File: src/rtl/shift_out_pkg.sv
// Shared types and constants for the result serializer.
// Holds the FSM state encoding and the default word width.
package shift_out_pkg;

    localparam int SHIFT_OUT_DEFAULT_WIDTH = 24;

    typedef enum logic [1:0] {
        IDLE  = 2'd0,
        SHIFT = 2'd1,
        DONE  = 2'd2
    } state_t;

endpackage

File: src/rtl/edge_detect_rise.sv
// Rising-edge detector for a level request input.
// Ports: clk, reset (sync, active-low), d (level in), rise (d & ~d_prev).
// The history flop resets to 1 so a level held high through reset
// is not mistaken for a new request.
module edge_detect_rise (
    input  logic clk,
    input  logic reset,
    input  logic d,
    output logic rise
);

    logic d_q;

    always_ff @(posedge clk) begin
        if (!reset) begin
            d_q <= 1'b1;
        end else begin
            d_q <= d;
        end
    end

    assign rise = d & ~d_q;

endmodule

File: src/rtl/shift_out_param.sv
// Parametrised serializer: a rising edge on sz captures z_parallel and
// streams it on z_out, framed by fz, followed by a one-cycle done pulse.
// Ports: clk, reset (sync, active-low), z_parallel[WIDTH], sz (start),
//        msb_first (bit order), z_out, fz, done, busy (all registered).
// Option: define SHIFT_OUT_PARITY_EN to append an even-parity bit.
module shift_out_param
    import shift_out_pkg::*;
#(
    parameter int WIDTH = SHIFT_OUT_DEFAULT_WIDTH,
    parameter int CNT_W = $clog2(WIDTH + 1)
) (
    input  logic             clk,
    input  logic             reset,
    input  logic [WIDTH-1:0] z_parallel,
    input  logic             sz,
    input  logic             msb_first,
    output logic             z_out,
    output logic             fz,
    output logic             done,
    output logic             busy
);

`ifdef SHIFT_OUT_PARITY_EN
    localparam int LEN = WIDTH + 1;
`else
    localparam int LEN = WIDTH;
`endif

    localparam logic [CNT_W-1:0] LAST = CNT_W'(LEN - 1);

    state_t             state_q, state_d;
    logic [CNT_W-1:0]   cnt_q, cnt_d;
    logic [WIDTH-1:0]   sreg_q, sreg_d;
    logic               msb_q, msb_d;
    logic               z_d, fz_d, done_d, busy_d;
    logic               start;
    logic               load;

`ifdef SHIFT_OUT_PARITY_EN
    localparam logic [CNT_W-1:0] PAR_AT = CNT_W'(WIDTH - 1);
    logic par_q, par_d;
`endif

    edge_detect_rise u_start (
        .clk   (clk),
        .reset (reset),
        .d     (sz),
        .rise  (start)
    );

    // A start is honoured only outside SHIFT; in DONE it chains a
    // new frame without passing through IDLE.
    assign load = start && (state_q != SHIFT);

    always_comb begin
        state_d = state_q;
        cnt_d   = cnt_q;
        sreg_d  = sreg_q;
        msb_d   = msb_q;
        z_d     = 1'b0;
        fz_d    = 1'b0;
        done_d  = 1'b0;
`ifdef SHIFT_OUT_PARITY_EN
        par_d   = par_q;
`endif

        unique case (state_q)
            IDLE: begin
                state_d = IDLE;
            end
            SHIFT: begin
                if (cnt_q == LAST) begin
                    state_d = DONE;
                    done_d  = 1'b1;
                end else begin
                    // z_out already holds the current bit, so the
                    // register head is the one to present next.
                    cnt_d  = cnt_q + 1'b1;
                    fz_d   = 1'b1;
                    z_d    = msb_q ? sreg_q[WIDTH-1] : sreg_q[0];
                    sreg_d = msb_q ? (sreg_q << 1) : (sreg_q >> 1);
`ifdef SHIFT_OUT_PARITY_EN
                    if (cnt_q == PAR_AT) begin
                        z_d = par_q;
                    end
`endif
                end
            end
            DONE: begin
                state_d = IDLE;
            end
            default: begin
                state_d = IDLE;
            end
        endcase

        // First bit goes out straight from the input word; the
        // register keeps only what remains.
        if (load) begin
            state_d = SHIFT;
            cnt_d   = '0;
            msb_d   = msb_first;
            fz_d    = 1'b1;
            done_d  = 1'b0;
            z_d     = msb_first ? z_parallel[WIDTH-1] : z_parallel[0];
            sreg_d  = msb_first ? (z_parallel << 1) : (z_parallel >> 1);
`ifdef SHIFT_OUT_PARITY_EN
            par_d   = ^z_parallel;
`endif
        end

        busy_d = (state_d != IDLE);
    end

    always_ff @(posedge clk) begin
        if (!reset) begin
            state_q <= IDLE;
            cnt_q   <= '0;
            sreg_q  <= '0;
            msb_q   <= 1'b0;
            z_out   <= 1'b0;
            fz      <= 1'b0;
            done    <= 1'b0;
            busy    <= 1'b0;
        end else begin
            state_q <= state_d;
            cnt_q   <= cnt_d;
            sreg_q  <= sreg_d;
            msb_q   <= msb_d;
            z_out   <= z_d;
            fz      <= fz_d;
            done    <= done_d;
            busy    <= busy_d;
        end
    end

`ifdef SHIFT_OUT_PARITY_EN
    always_ff @(posedge clk) begin
        if (!reset) begin
            par_q <= 1'b0;
        end else begin
            par_q <= par_d;
        end
    end
`endif

endmodule

File: config.mk
export PLATFORM = ihp-sg13g2
export DESIGN_NAME = shift_out_param
export DESIGN_NICKNAME = d
export VERILOG_FILES = /design/src/rtl/shift_out_pkg.sv /design/src/rtl/edge_detect_rise.sv /design/src/rtl/shift_out_param.sv
export SDC_FILE = /design/constraint.sdc
export NUM_CORES = 1
export LEC_CHECK = 0
export ABC_CLOCK_PERIOD_IN_PS = 2500
export BUFFER_PORTS_ARGS = -buffer_cell sg13g2_buf_2
export CAP_MARGIN = 15
export CORE_MARGIN = 20
export CORE_UTILIZATION = 40
export CTS_CLUSTER_DIAMETER = 150
export DETAILED_ROUTE_END_ITERATION = 7
export HOLD_SLACK_MARGIN = 0.1
export REMOVE_ABC_BUFFERS = 1
export SLEW_MARGIN = 0
export SYNTH_ARGS = -nofsm -noshare
export SYNTH_HDL_FRONTEND = slang
export SYNTH_SLANG_ARGS = --single-unit
File: constraint.sdc
create_clock -name clk -period 2.5 [get_ports clk]
set_clock_uncertainty 0.2 [all_clocks]
set_input_delay 0 -clock clk [delete_from_list [all_inputs] [get_ports clk]]
set_output_delay 0 -clock clk [all_outputs]
set_load 0.01 [all_outputs]
After elaboration in Yosys (flattened, before gate mapping)
Index checks and enable logic that the tools add are counted.
- register bits after elaboration: 37
- input bits: 28
- output and inout port bits: 4
- word-level logic and storage cells: 43
- $add $sub $neg: 1
- equal/unequal tests: 4
- muxes and demuxes: 17
- bitwise gates (word level): 5
- reductions and logical operators: 7
- operator list (operator ; number):
    24-bit 2-to-1 mux ; 5
    1-bit 2-to-1 mux ; 9
    2-bit 2-to-1 mux ; 3
    5-bit by 1-bit adder with 5-bit output (second input constant) ; 1
    5-bit == test (second input constant) ; 1
    1-bit NOT ; 4
    2-bit AND reduction ; 2
    2-bit nonzero test ; 2
    3-bit OR reduction ; 1
    2-bit by 1-bit == test with 1-bit output (second input constant) ; 1
    2-bit by 1-bit != test with 1-bit output (second input constant) ; 1
    2-bit != test (second input constant) ; 1
    2-bit OR reduction ; 1
    1-bit AND ; 1
    1-bit logical AND ; 1

Logic depth before layout (Yosys ltp)
Gate-level depths: netlist (run 1).
- depth in word-level cells: 5
- mapped depth: 7

By module
A second synthesis (run 1) with hierarchy kept.
- cell total of the unflattened synthesis: 261
- area, all modules: 4190.8 µm²
- modules (own cells, without submodules) (module ; times used ; cells each ; area an instance (µm²) ; sequential area each (µm²)):
    shift_out_param ; 1 ; 257 ; 4112.8 ; 1714.6
    edge_detect_rise ; 1 ; 4 ; 78.0 ; 49.0

Least setup slack after synthesis (run 1)
No wires, ideal clock.
- kind: reg2reg
- from: reg cnt_q[2]
- to: reg sreg_q[16]
- setup time: 0.117 ns
- data arrival time: 0.856 ns
- path slack: 1.327 ns
- cell stages (with the launch flop): 6
- path buffers: 1
- cell sequence: dfrbpq_1 -> nand3b_1 -> or3_1 -> a21oi_2 -> buf_8 -> a21o_1
- word-level cells in the longest chain between the ends: 3
- RTL lines (what ; line ; RTL):
    start: declaration ; shift_out_param.sv:32 ; logic [CNT_W-1:0] cnt_q, cnt_d;
    start signal: assignment ; shift_out_param.sv:127 ; cnt_q <= cnt_d;
    5-bit == test ; shift_out_param.sv:72 ; if (cnt_q == LAST) begin
    2-bit != test (no line) ; n/a ;
    2-bit AND reduction (no line) ; n/a ;
    end signal: assignment ; shift_out_param.sv:128 ; sreg_q <= sreg_d;
    end: declaration ; shift_out_param.sv:33 ; logic [WIDTH-1:0] sreg_q, sreg_d;
Every way passes these cells.
A chain may end at the register's enable or synchronous reset.

Worst setup path in the final report (run 1)
- from: in msb_first
- to: reg sreg_q[16]
- word-level cells in the longest chain between the ends: 2
- RTL lines (what ; line ; RTL):
    start: declaration ; shift_out_param.sv:16 ; input logic msb_first,
    24-bit 2-to-1 mux ; shift_out_param.sv:106 ; sreg_d = msb_first ? (z_parallel << 1) : (z_parallel >> 1);
    24-bit 2-to-1 mux ; shift_out_param.sv:99 ; if (load) begin
Every way passes these cells.

==> impl_metrics.yaml, run 1 <==
floorplanning:
  taps: 0
  die_width_um: 143
  initial_core_util: 0.420
  rows: 26
  die_h_um: 143
  io_pins: 32
  die_area_um2: 20400
  core_um2: 10000
clock_network:
  cts_made_buffers: 9
  cts_resized: 0
  clock_path_buffers: 2
  cts_tree: "done"
  htree_levels: 3
  clk_latency_ns: 0.23
  root_buffer: "buf_4"
  clk_pin_slew_ns: 0.04
  cts.sinks: 36
detailed_routing:
  num_vias: 2232
  wl_per_cell_um: 25.0
  via_per_inst: 6.02
  drtIter0Drc: 170
  drc: 0
  drt_first_pass_iters: 4
  ant_nets: 0
  finalWirelength_um: 9290
run_status:
  status: "complete, no violations"
sta:
  grt_setup_unrepaired: "no"
  hold_violations: 0
  fin_crit_sh: 0.666
  max_slew_margin: 0.899
  timing.hold.ws_ns: 0.121
  worstMarginPinSlew_ns: 0.254
  fin_setup_tns_ns: 0
  maxSlewViolCount: 0
  fmax_mhz: 601
  finalSetupViolations: 0
  drv_fanout: 0
  final.min_clock_period_ns: 1.66
finish:
  layout-drive-gt1-share: 0.124
  area_growth_pct: 29.4
  multiInputGateArea_um2: 2200
  layout.cells.non_filler: 371
  fillers: 581
  seq_area_um2: 1760
  fin_nets: 397
  final_cell_mix: "dfrbpq_1 (36), tiehi (36), dlygate4sd3_1 (36)"
  final_util: 0.543
  antenna_cells: 0
grt:
  metal2_usage: 0.177
  metal3_usage: 0.0952
  use_metal4: 0
  grt_antenna_before_repair: 0
  grt_max_degree: 9
  grt_pass1_vias: 2229
  grt.overflow.total: 0
  top_usage_layer: "Metal2"
  grt_first_pass_wirelength_um: 14800
  grt_usage: 0.0655
pwr:
  power.density_nw_per_um2: 232
  pwr-share-seq: 0.643
  irDropWorstVdd_uv: 2030
  pwr-share-comb: 0.137
  clkPwrFrac: 0.220
  switching_share: 0.180
  power.leakage_nw: 316
  p_int_mw: 1.04
  p_total_mw: 1.26
  p_sw_mw: 0.228
placed_design:
  dpl.hpwl_um: 6820
  dp_cells: 322
  io_buffers: 31
  place.gp.congestion: 0.476
worst_setup_path:
  max_stage_delay_ns: 0.38
  cp_max_fo: 8
  setup.worst_path.end_class: "flip-flop"
  crit_arrival_ns: 1.59
  required_ns: 2.42
  cp_common_cell: "dlygate4sd3_1"
  path_cells: "dlygate4sd3_1, buf_2, buf_1, mux2_1, dlygate4sd3_1, nor3_1, nor4_1, a21o_1"
  slowest_stage: "dlygate4sd3_1"
  worstSetupPathType: "in -> reg"
  startpoint_type: "primary input"
synthesis:
  synthTopCellsByArea: "dfrbpq_1 (42%), mux2_1 (14%), a221oi_1 (5.2%)"
  postSynthCellCount: 251
  ys_warn_count: 1
  syn_area_per_cell_um2: 16.8
  yosysTopAreaCell: "dfrbpq_1"
  ys_ff_latch: 36
  seq_area_frac_synth: 0.418
  ys_types: 31
  netlist_area_um2: 4220
  synth_top_cell_area_share: 0.418
hold_path:
  hp-class: "reg -> reg"
flow_run:
  max-cap-violations: 0
-- cell families after synthesis --
logic type	synth area share
AND/OR/NAND/NOR	0.220
AO/OA/AOI/OAI	0.156
flip-flops	0.418
multiplexers	0.142
buffers and inverters	0.0590
XOR/XNOR	0.00344
other	0.00172
-- worst paths after layout --
check              start          to  slack (ns)  cells after the start
max            msb_first  sreg_q[16]        0.84                      8
min             cnt_q[1]    cnt_q[1]        0.12                      2
max reg2reg  u_start.d_q  sreg_q[14]        0.91                      6
min reg2reg     cnt_q[1]    cnt_q[1]        0.12                      2
-- final cells by class --
class                           count  share of cell area
Sequential cell                    36               0.323
Timing Repair Buffer               95               0.196
Tie cell                           36              0.0479
Clock buffer                        9              0.0239
Multi-Input combinational cell    189               0.403
Clock inverter                      4             0.00399
Inverter                            2             0.00199
-- registers in the layout (all words and copies together), names as in the netlist --
register / count
fz: 1
u_start.d_q: 1
state_q: 1
cnt_q: 5
sreg_q: 24
busy: 1
msb_q: 1
done: 1
z_out: 1
-- critical path: cells and delay by family --
kind,cells,cell delay [ns]
buf+inv,4,1.09
mux,1,0.21
simple gates,2,0.17
compound gates,1,0.11
-- Yosys cell counts (all sizes together) --
library cell and instances:
inv 2, mux2 33, nor4 15, tiehi 1, or3 2, nor2 14
nand4 2, nand2b 4, o21ai 11, xor2 1, nand2 11, buf 23
nand3 2, nor3 25, dfrbpq 36, and3 1, and4 1, nor2b 20
nand3b 1, a21oi 13, a221oi 15, a21o 17, and2 1
-- routing by layer --
metal	wire length (µm)	part of all wire	up-vias
Metal5	0	0	-
Metal4	220	0.024	0
Metal3	3890	0.42	44
Metal1	-	-	1158
Metal2	5180	0.56	1030
-- stage by stage --
step                area, µm²  setup WS, ns
global placement         4720          1.01
floorplan                4230         0.928
global route             5460         0.737
finish                   5460         0.836
CTS                      5460         0.870
detailed placement       4720         0.974
-- repair_timing --
item / in CTS / in global routing
setup buffers: 0 / 0
hold endpoints to repair: 36 / 0
hold buffers: 36 / 0
-- power by group through the flow --
stage	Clock (mW)	Combinational, mW	Sequential (mW)
after floorplan	0	0.0779	0.821
after global placement	0	0.129	0.822
after detailed placement	0	0.131	0.822
after CTS	0.286	0.170	0.813
after global routing	0.311	0.188	0.814
final	0.278	0.173	0.813
(Power assumes the default switching activity.)
==> run 2, diff against run 1 <==
- ABC_CLOCK_PERIOD_IN_PS: 2500 -> 1400
- clock period: 2.5 -> 1.4 ns (I/O delays scaled with it)
==> run 2 against run 1 <==
  * Non-clock buffer count is 12 higher
  * Clock-buffer cell count is the same
  * Final cell count up 3.2%
  * Setup slack lost 0.78 ns
  * Flip-flop and latch count unchanged
  * Combinational power grew 84%
  * Global-route usage about the same
  * Clock power rose by 80%
  * Sequential power increased by 78%
  * Via count down 2.0%
  * Register-to-register slack worse by 0.85 ns
  * Critical endpoint is now sreg_q[12]
==> impl_metrics.yaml, run 2 (synthesized netlist as in run 1, its figures left out) <==
detailed_routing:
  wl_per_cell_um: 23.9
  ant_nets: 0
  drc: 0
  via_per_inst: 5.71
  wirelength_metal2_um: 4880
  wl_metal4_um: 274
  wl_metal3_um: 4010
  num_vias: 2188
  finalWirelength_um: 9160
  drtIter0Drc: 150
  drt_first_pass_iters: 4
grt:
  grt_max_degree: 9
  grt_antenna_before_repair: 0
  grt_pass1_vias: 2231
  grt_usage: 0.0651
  grt_first_pass_wirelength_um: 14700
  grt.overflow.total: 0
worst_setup_path:
  cp_max_fo: 2
  startpoint_type: "primary input"
  setup.worst_path.end_class: "flip-flop"
  required_ns: 1.32
  critPathLaunch: "z_parallel[13]"
  crit_arrival_ns: 1.26
  worstSetupPathType: "in -> reg"
  r2r_start: "state_q[1]"
placed_design:
  dpl.hpwl_um: 6740
  dp_cells: 331
  io_buffers: 31
  place.gp.congestion: 0.471
  placed_area_um2: 4840
pwr:
  irDropWorstVdd_uv: 5940
  power.density_nw_per_um2: 403
  power.leakage_nw: 314
floorplanning:
  initial_core_util: 0.420
  core_um2: 10000
  die_area_um2: 20400
  die_h_um: 143
  taps: 0
  io_pins: 32
  rows: 26
  die_width_um: 143
finish:
  largestRegisters: "sreg_q: 24 flops, cnt_q: 5 flops"
  fin_nets: 409
  final_common_cell: "buf_2"
  fin_area_um2: 5630
  final_cell_mix: "buf_2 (47), dfrbpq_1 (36), tiehi (36)"
  layout-drive-gt1-share: 0.175
  layout.cells.non_filler: 383
  regMostFlops: "sreg_q"
  antenna_cells: 0
  area_growth_pct: 33.4
  largest_reg_flops: 24
run_status:
  status: "complete, no violations"
clock_network:
  htree_levels: 3
  clock_path_buffers: 2
  cts_tree: "done"
  root_buffer: "buf_4"
  clk_pin_slew_ns: 0.04
  clk_latency_ns: 0.23
  cts_made_buffers: 9
  cts.sinks: 36
sta:
  worstMarginPinSlew_ns: 0.209
  max_slew_margin: 0.917
  final.min_clock_period_ns: 1.34
  fin_crit_sh: 0.958
  drv_fanout: 0
  hold_violations: 0
  fmax_mhz: 746
  finalSetupViolations: 0
  maxSlewViolCount: 0
hold_path:
  hp-class: "reg -> reg"
  min_from: "sreg_q[1]"
flow_run:
  max-cap-violations: 0
run 2: power breakdown:
part           switching (mW)  internal [mW]
sequential             0.0186           1.43
combinational           0.136          0.182
clock                   0.256          0.244
run 2: worst paths after layout:
path                                    to  slack (ns)  depth (start not counted)
worst max-delay path            sreg_q[12]        0.06                          7
worst min-delay path             sreg_q[1]        0.11                          2
worst max register to register   sreg_q[6]        0.06                          6
worst min register to register   sreg_q[1]        0.11                          2
run 2: layout make-up:
class / instances / area, µm²
Inverter: 2 / 10.9
Clock buffer: 9 / 131
Sequential cell: 36 / 1760
Clock inverter: 4 / 21.8
Fill cell: 545 / 4420
Timing Repair Buffer: 107 / 1230
Tie cell: 36 / 261
Multi-Input combinational cell: 189 / 2210
run 2: layer usage:
layer   part of all wire  track usage  vias up
Metal5                 0            0        -
Metal4             0.030      0.00139        0
Metal3              0.44        0.102       49
Metal2              0.53        0.165      957
Metal1                 -            -     1182
run 2: metrics by stage:
stage | power [mW] | TNS (ns) | worst slack (ns) | hold WS (ns) | utilization
after floorplan | 1.60 | -2.91 | -0.172 | -0.127 | -
after global routing | 2.35 | -0.00543 | -0.00363 | 0.141 | 0.560
final | 2.27 | 0 | 0.0592 | 0.112 | 0.560
after global placement | 1.71 | 0 | 0.0726 | -0.0216 | 0.482
after detailed placement | 1.71 | 0 | 0.0588 | -0.0214 | 0.482
after CTS | 2.27 | 0 | 0.0299 | 0.118 | 0.555
run 2: repair_timing:
item / 4_1_cts / 5_1_grt
setup endpoints to repair: 0 / 24
endpoints found under the hold margin: 35 / 0
hold buffers: 36 / 0
setup buffers: 0 / 3
resized for setup: 0 / 10
run 2: worst max-delay path, stage by stage:
cell	delay [ns]
dlygate4sd3_1	0.37
buf_2	0.09
mux2_1	0.10
dlygate4sd3_1	0.38
nor3_1	0.12
nor4_1	0.08
a21o_1	0.12
==> run 3, diff against run 2 <==
- CORE_ASPECT_RATIO: default -> 0.9
==> run 3 against run 2 <==
  * Via count is 0.55% lower
  * Fmax up 1.2%
  * Critical path depth decreased by 1
  * Highest routed layer is now Metal5
  * Total power fell by 1.5%
  * Combinational power down 6.3%
  * Largest power group unchanged
==> impl_metrics.yaml, run 3 (synthesized netlist as in run 1, its figures left out) <==
floorplanning:
  initial_core_util: 0.413
  die_h_um: 137
  core_um2: 10200
  die_width_um: 148
  rows: 25
  die_area_um2: 20400
  io_pins: 32
  taps: 0
finish:
  antenna_cells: 0
  fin_area_um2: 5510
  fillers: 573
  regMostFlops: "sreg_q"
  fin_nets: 403
  largest_reg_flops: 24
  final_common_cell: "buf_2"
  final_util: 0.540
  layout-drive-gt1-share: 0.164
  area_growth_pct: 30.6
  largestRegisters: "sreg_q: 24 flops, cnt_q: 5 flops"
  final_cell_mix: "buf_2 (42), dfrbpq_1 (36), tiehi (36)"
worst_setup_path:
  cp_num_buf_inv: 2
  worstSetupPathType: "reg -> reg"
  setup.worst_path.end_class: "flip-flop"
  cp_max_fo: 8
  path_cells: "nand2b_2, buf_1, buf_2, a221oi_1, nor4_1, a21o_1"
  required_ns: 1.31
  crit_family: "buffers and inverters"
  max_stage_delay_ns: 0.22
  slowest_stage: "dfrbpq_1"
  r2r_setup_slack_ns: 0.08
  startpoint_type: "flip-flop"
  crit_arrival_ns: 1.23
sta:
  drv_fanout: 0
  maxSlewViolCount: 0
  timing.hold.ws_ns: 0.115
  fmax_mhz: 755
  hold_violations: 0
  finalSetupViolations: 0
  final.min_clock_period_ns: 1.32
  grt_setup_unrepaired: "yes"
  setup_slack_ns: 0.0755
  worstMarginPinSlew_ns: 0.183
  fin_crit_sh: 0.946
  max_slew_margin: 0.927
flow_run:
  max-cap-violations: 0
run_status:
  status: "complete, no violations"
pwr:
  irDropWorstVdd_uv: 3620
  p_total_mw: 2.24
  power.leakage_nw: 325
  power.density_nw_per_um2: 406
grt:
  grt.overflow.total: 0
  grt_max_degree: 9
  grt_pass1_vias: 2259
  grt_antenna_before_repair: 0
  grt_first_pass_wirelength_um: 14000
  grt_usage: 0.0608
detailed_routing:
  drt_first_pass_iters: 4
  via_per_inst: 5.77
  wirelength_metal2_um: 4640
  drtIter0Drc: 173
  drc: 0
  num_vias: 2176
  finalWirelength_um: 8950
  ant_nets: 0
  wl_metal3_um: 3990
  wl_metal4_um: 317
  wl_per_cell_um: 23.7
clock_network:
  clock_path_buffers: 2
  clk_pin_slew_ns: 0.04
  htree_levels: 3
  root_buffer: "buf_4"
  cts_tree: "done"
  cts.sinks: 36
  cts_made_buffers: 9
  clk_latency_ns: 0.22
placed_design:
  dp_slack_ns: 0.0344
  dpl.hpwl_um: 6810
  place.gp.congestion: 0.485
  placed_area_um2: 4880
  io_buffers: 31
hold_path:
  hp-class: "reg -> reg"
## run 3: changes by cell type in the layout (fill, tap and decap cells not counted), sizes merged
cell         delta
dlygate4sd2     -1
dlygate4sd3     -7
buf             +2
## run 3: final timing paths
check,from,endpoint,cells past startpoint
worst min-delay path,cnt_q[1],cnt_q[1],2
worst max-delay path,state_q[1],sreg_q[8],6
worst min register to register,cnt_q[1],cnt_q[1],2
worst max register to register,state_q[1],sreg_q[8],6
## run 3: final cells by class
class	instances	area [µm²]	share of cell area
multi-input cells	189	2200	0.400
flip-flops and latches	36	1760	0.320
clock buffers	9	131	0.0237
clock inverters	4	21.8	0.00395
repair buffers	101	1120	0.203
inverters	2	10.9	0.00198
tie cells	36	261	0.0474
## run 3: tightest hold or removal path: stages, from the launching register on
cell,delay [ns]
dfrbpq_1,0.20
a21oi_1,0.05
nor3_1,0.03
## run 3: metrics by stage
stage,std cells,setup TNS (ns)
2_1_floorplan,263,-2.91
6_report,377,0
5_1_grt,377,-0.00721
3_3_place_gp,335,0
3_5_place_dp,335,0
4_1_cts,376,0
## run 3: what timing repair did
item                       in CTS  in global routing
hold endpoints to repair       36                  0
hold buffers                   28                  0
setup buffers                   0                  1
setup endpoints to repair       0                 17
resized for setup               0                  3
## run 3: metal layers
metal	up-vias	GRT usage	part of all wire
Metal1	1171	-	-
Metal2	951	0.147	0.52
Metal3	52	0.101	0.45
Metal4	2	0	0.035
Metal5	-	0	0.00078
## run 3: power by group
part	internal, mW	switching (mW)
sequential	1.43	0.0187
combinational	0.165	0.133
clock	0.244	0.241
total	1.84	0.393
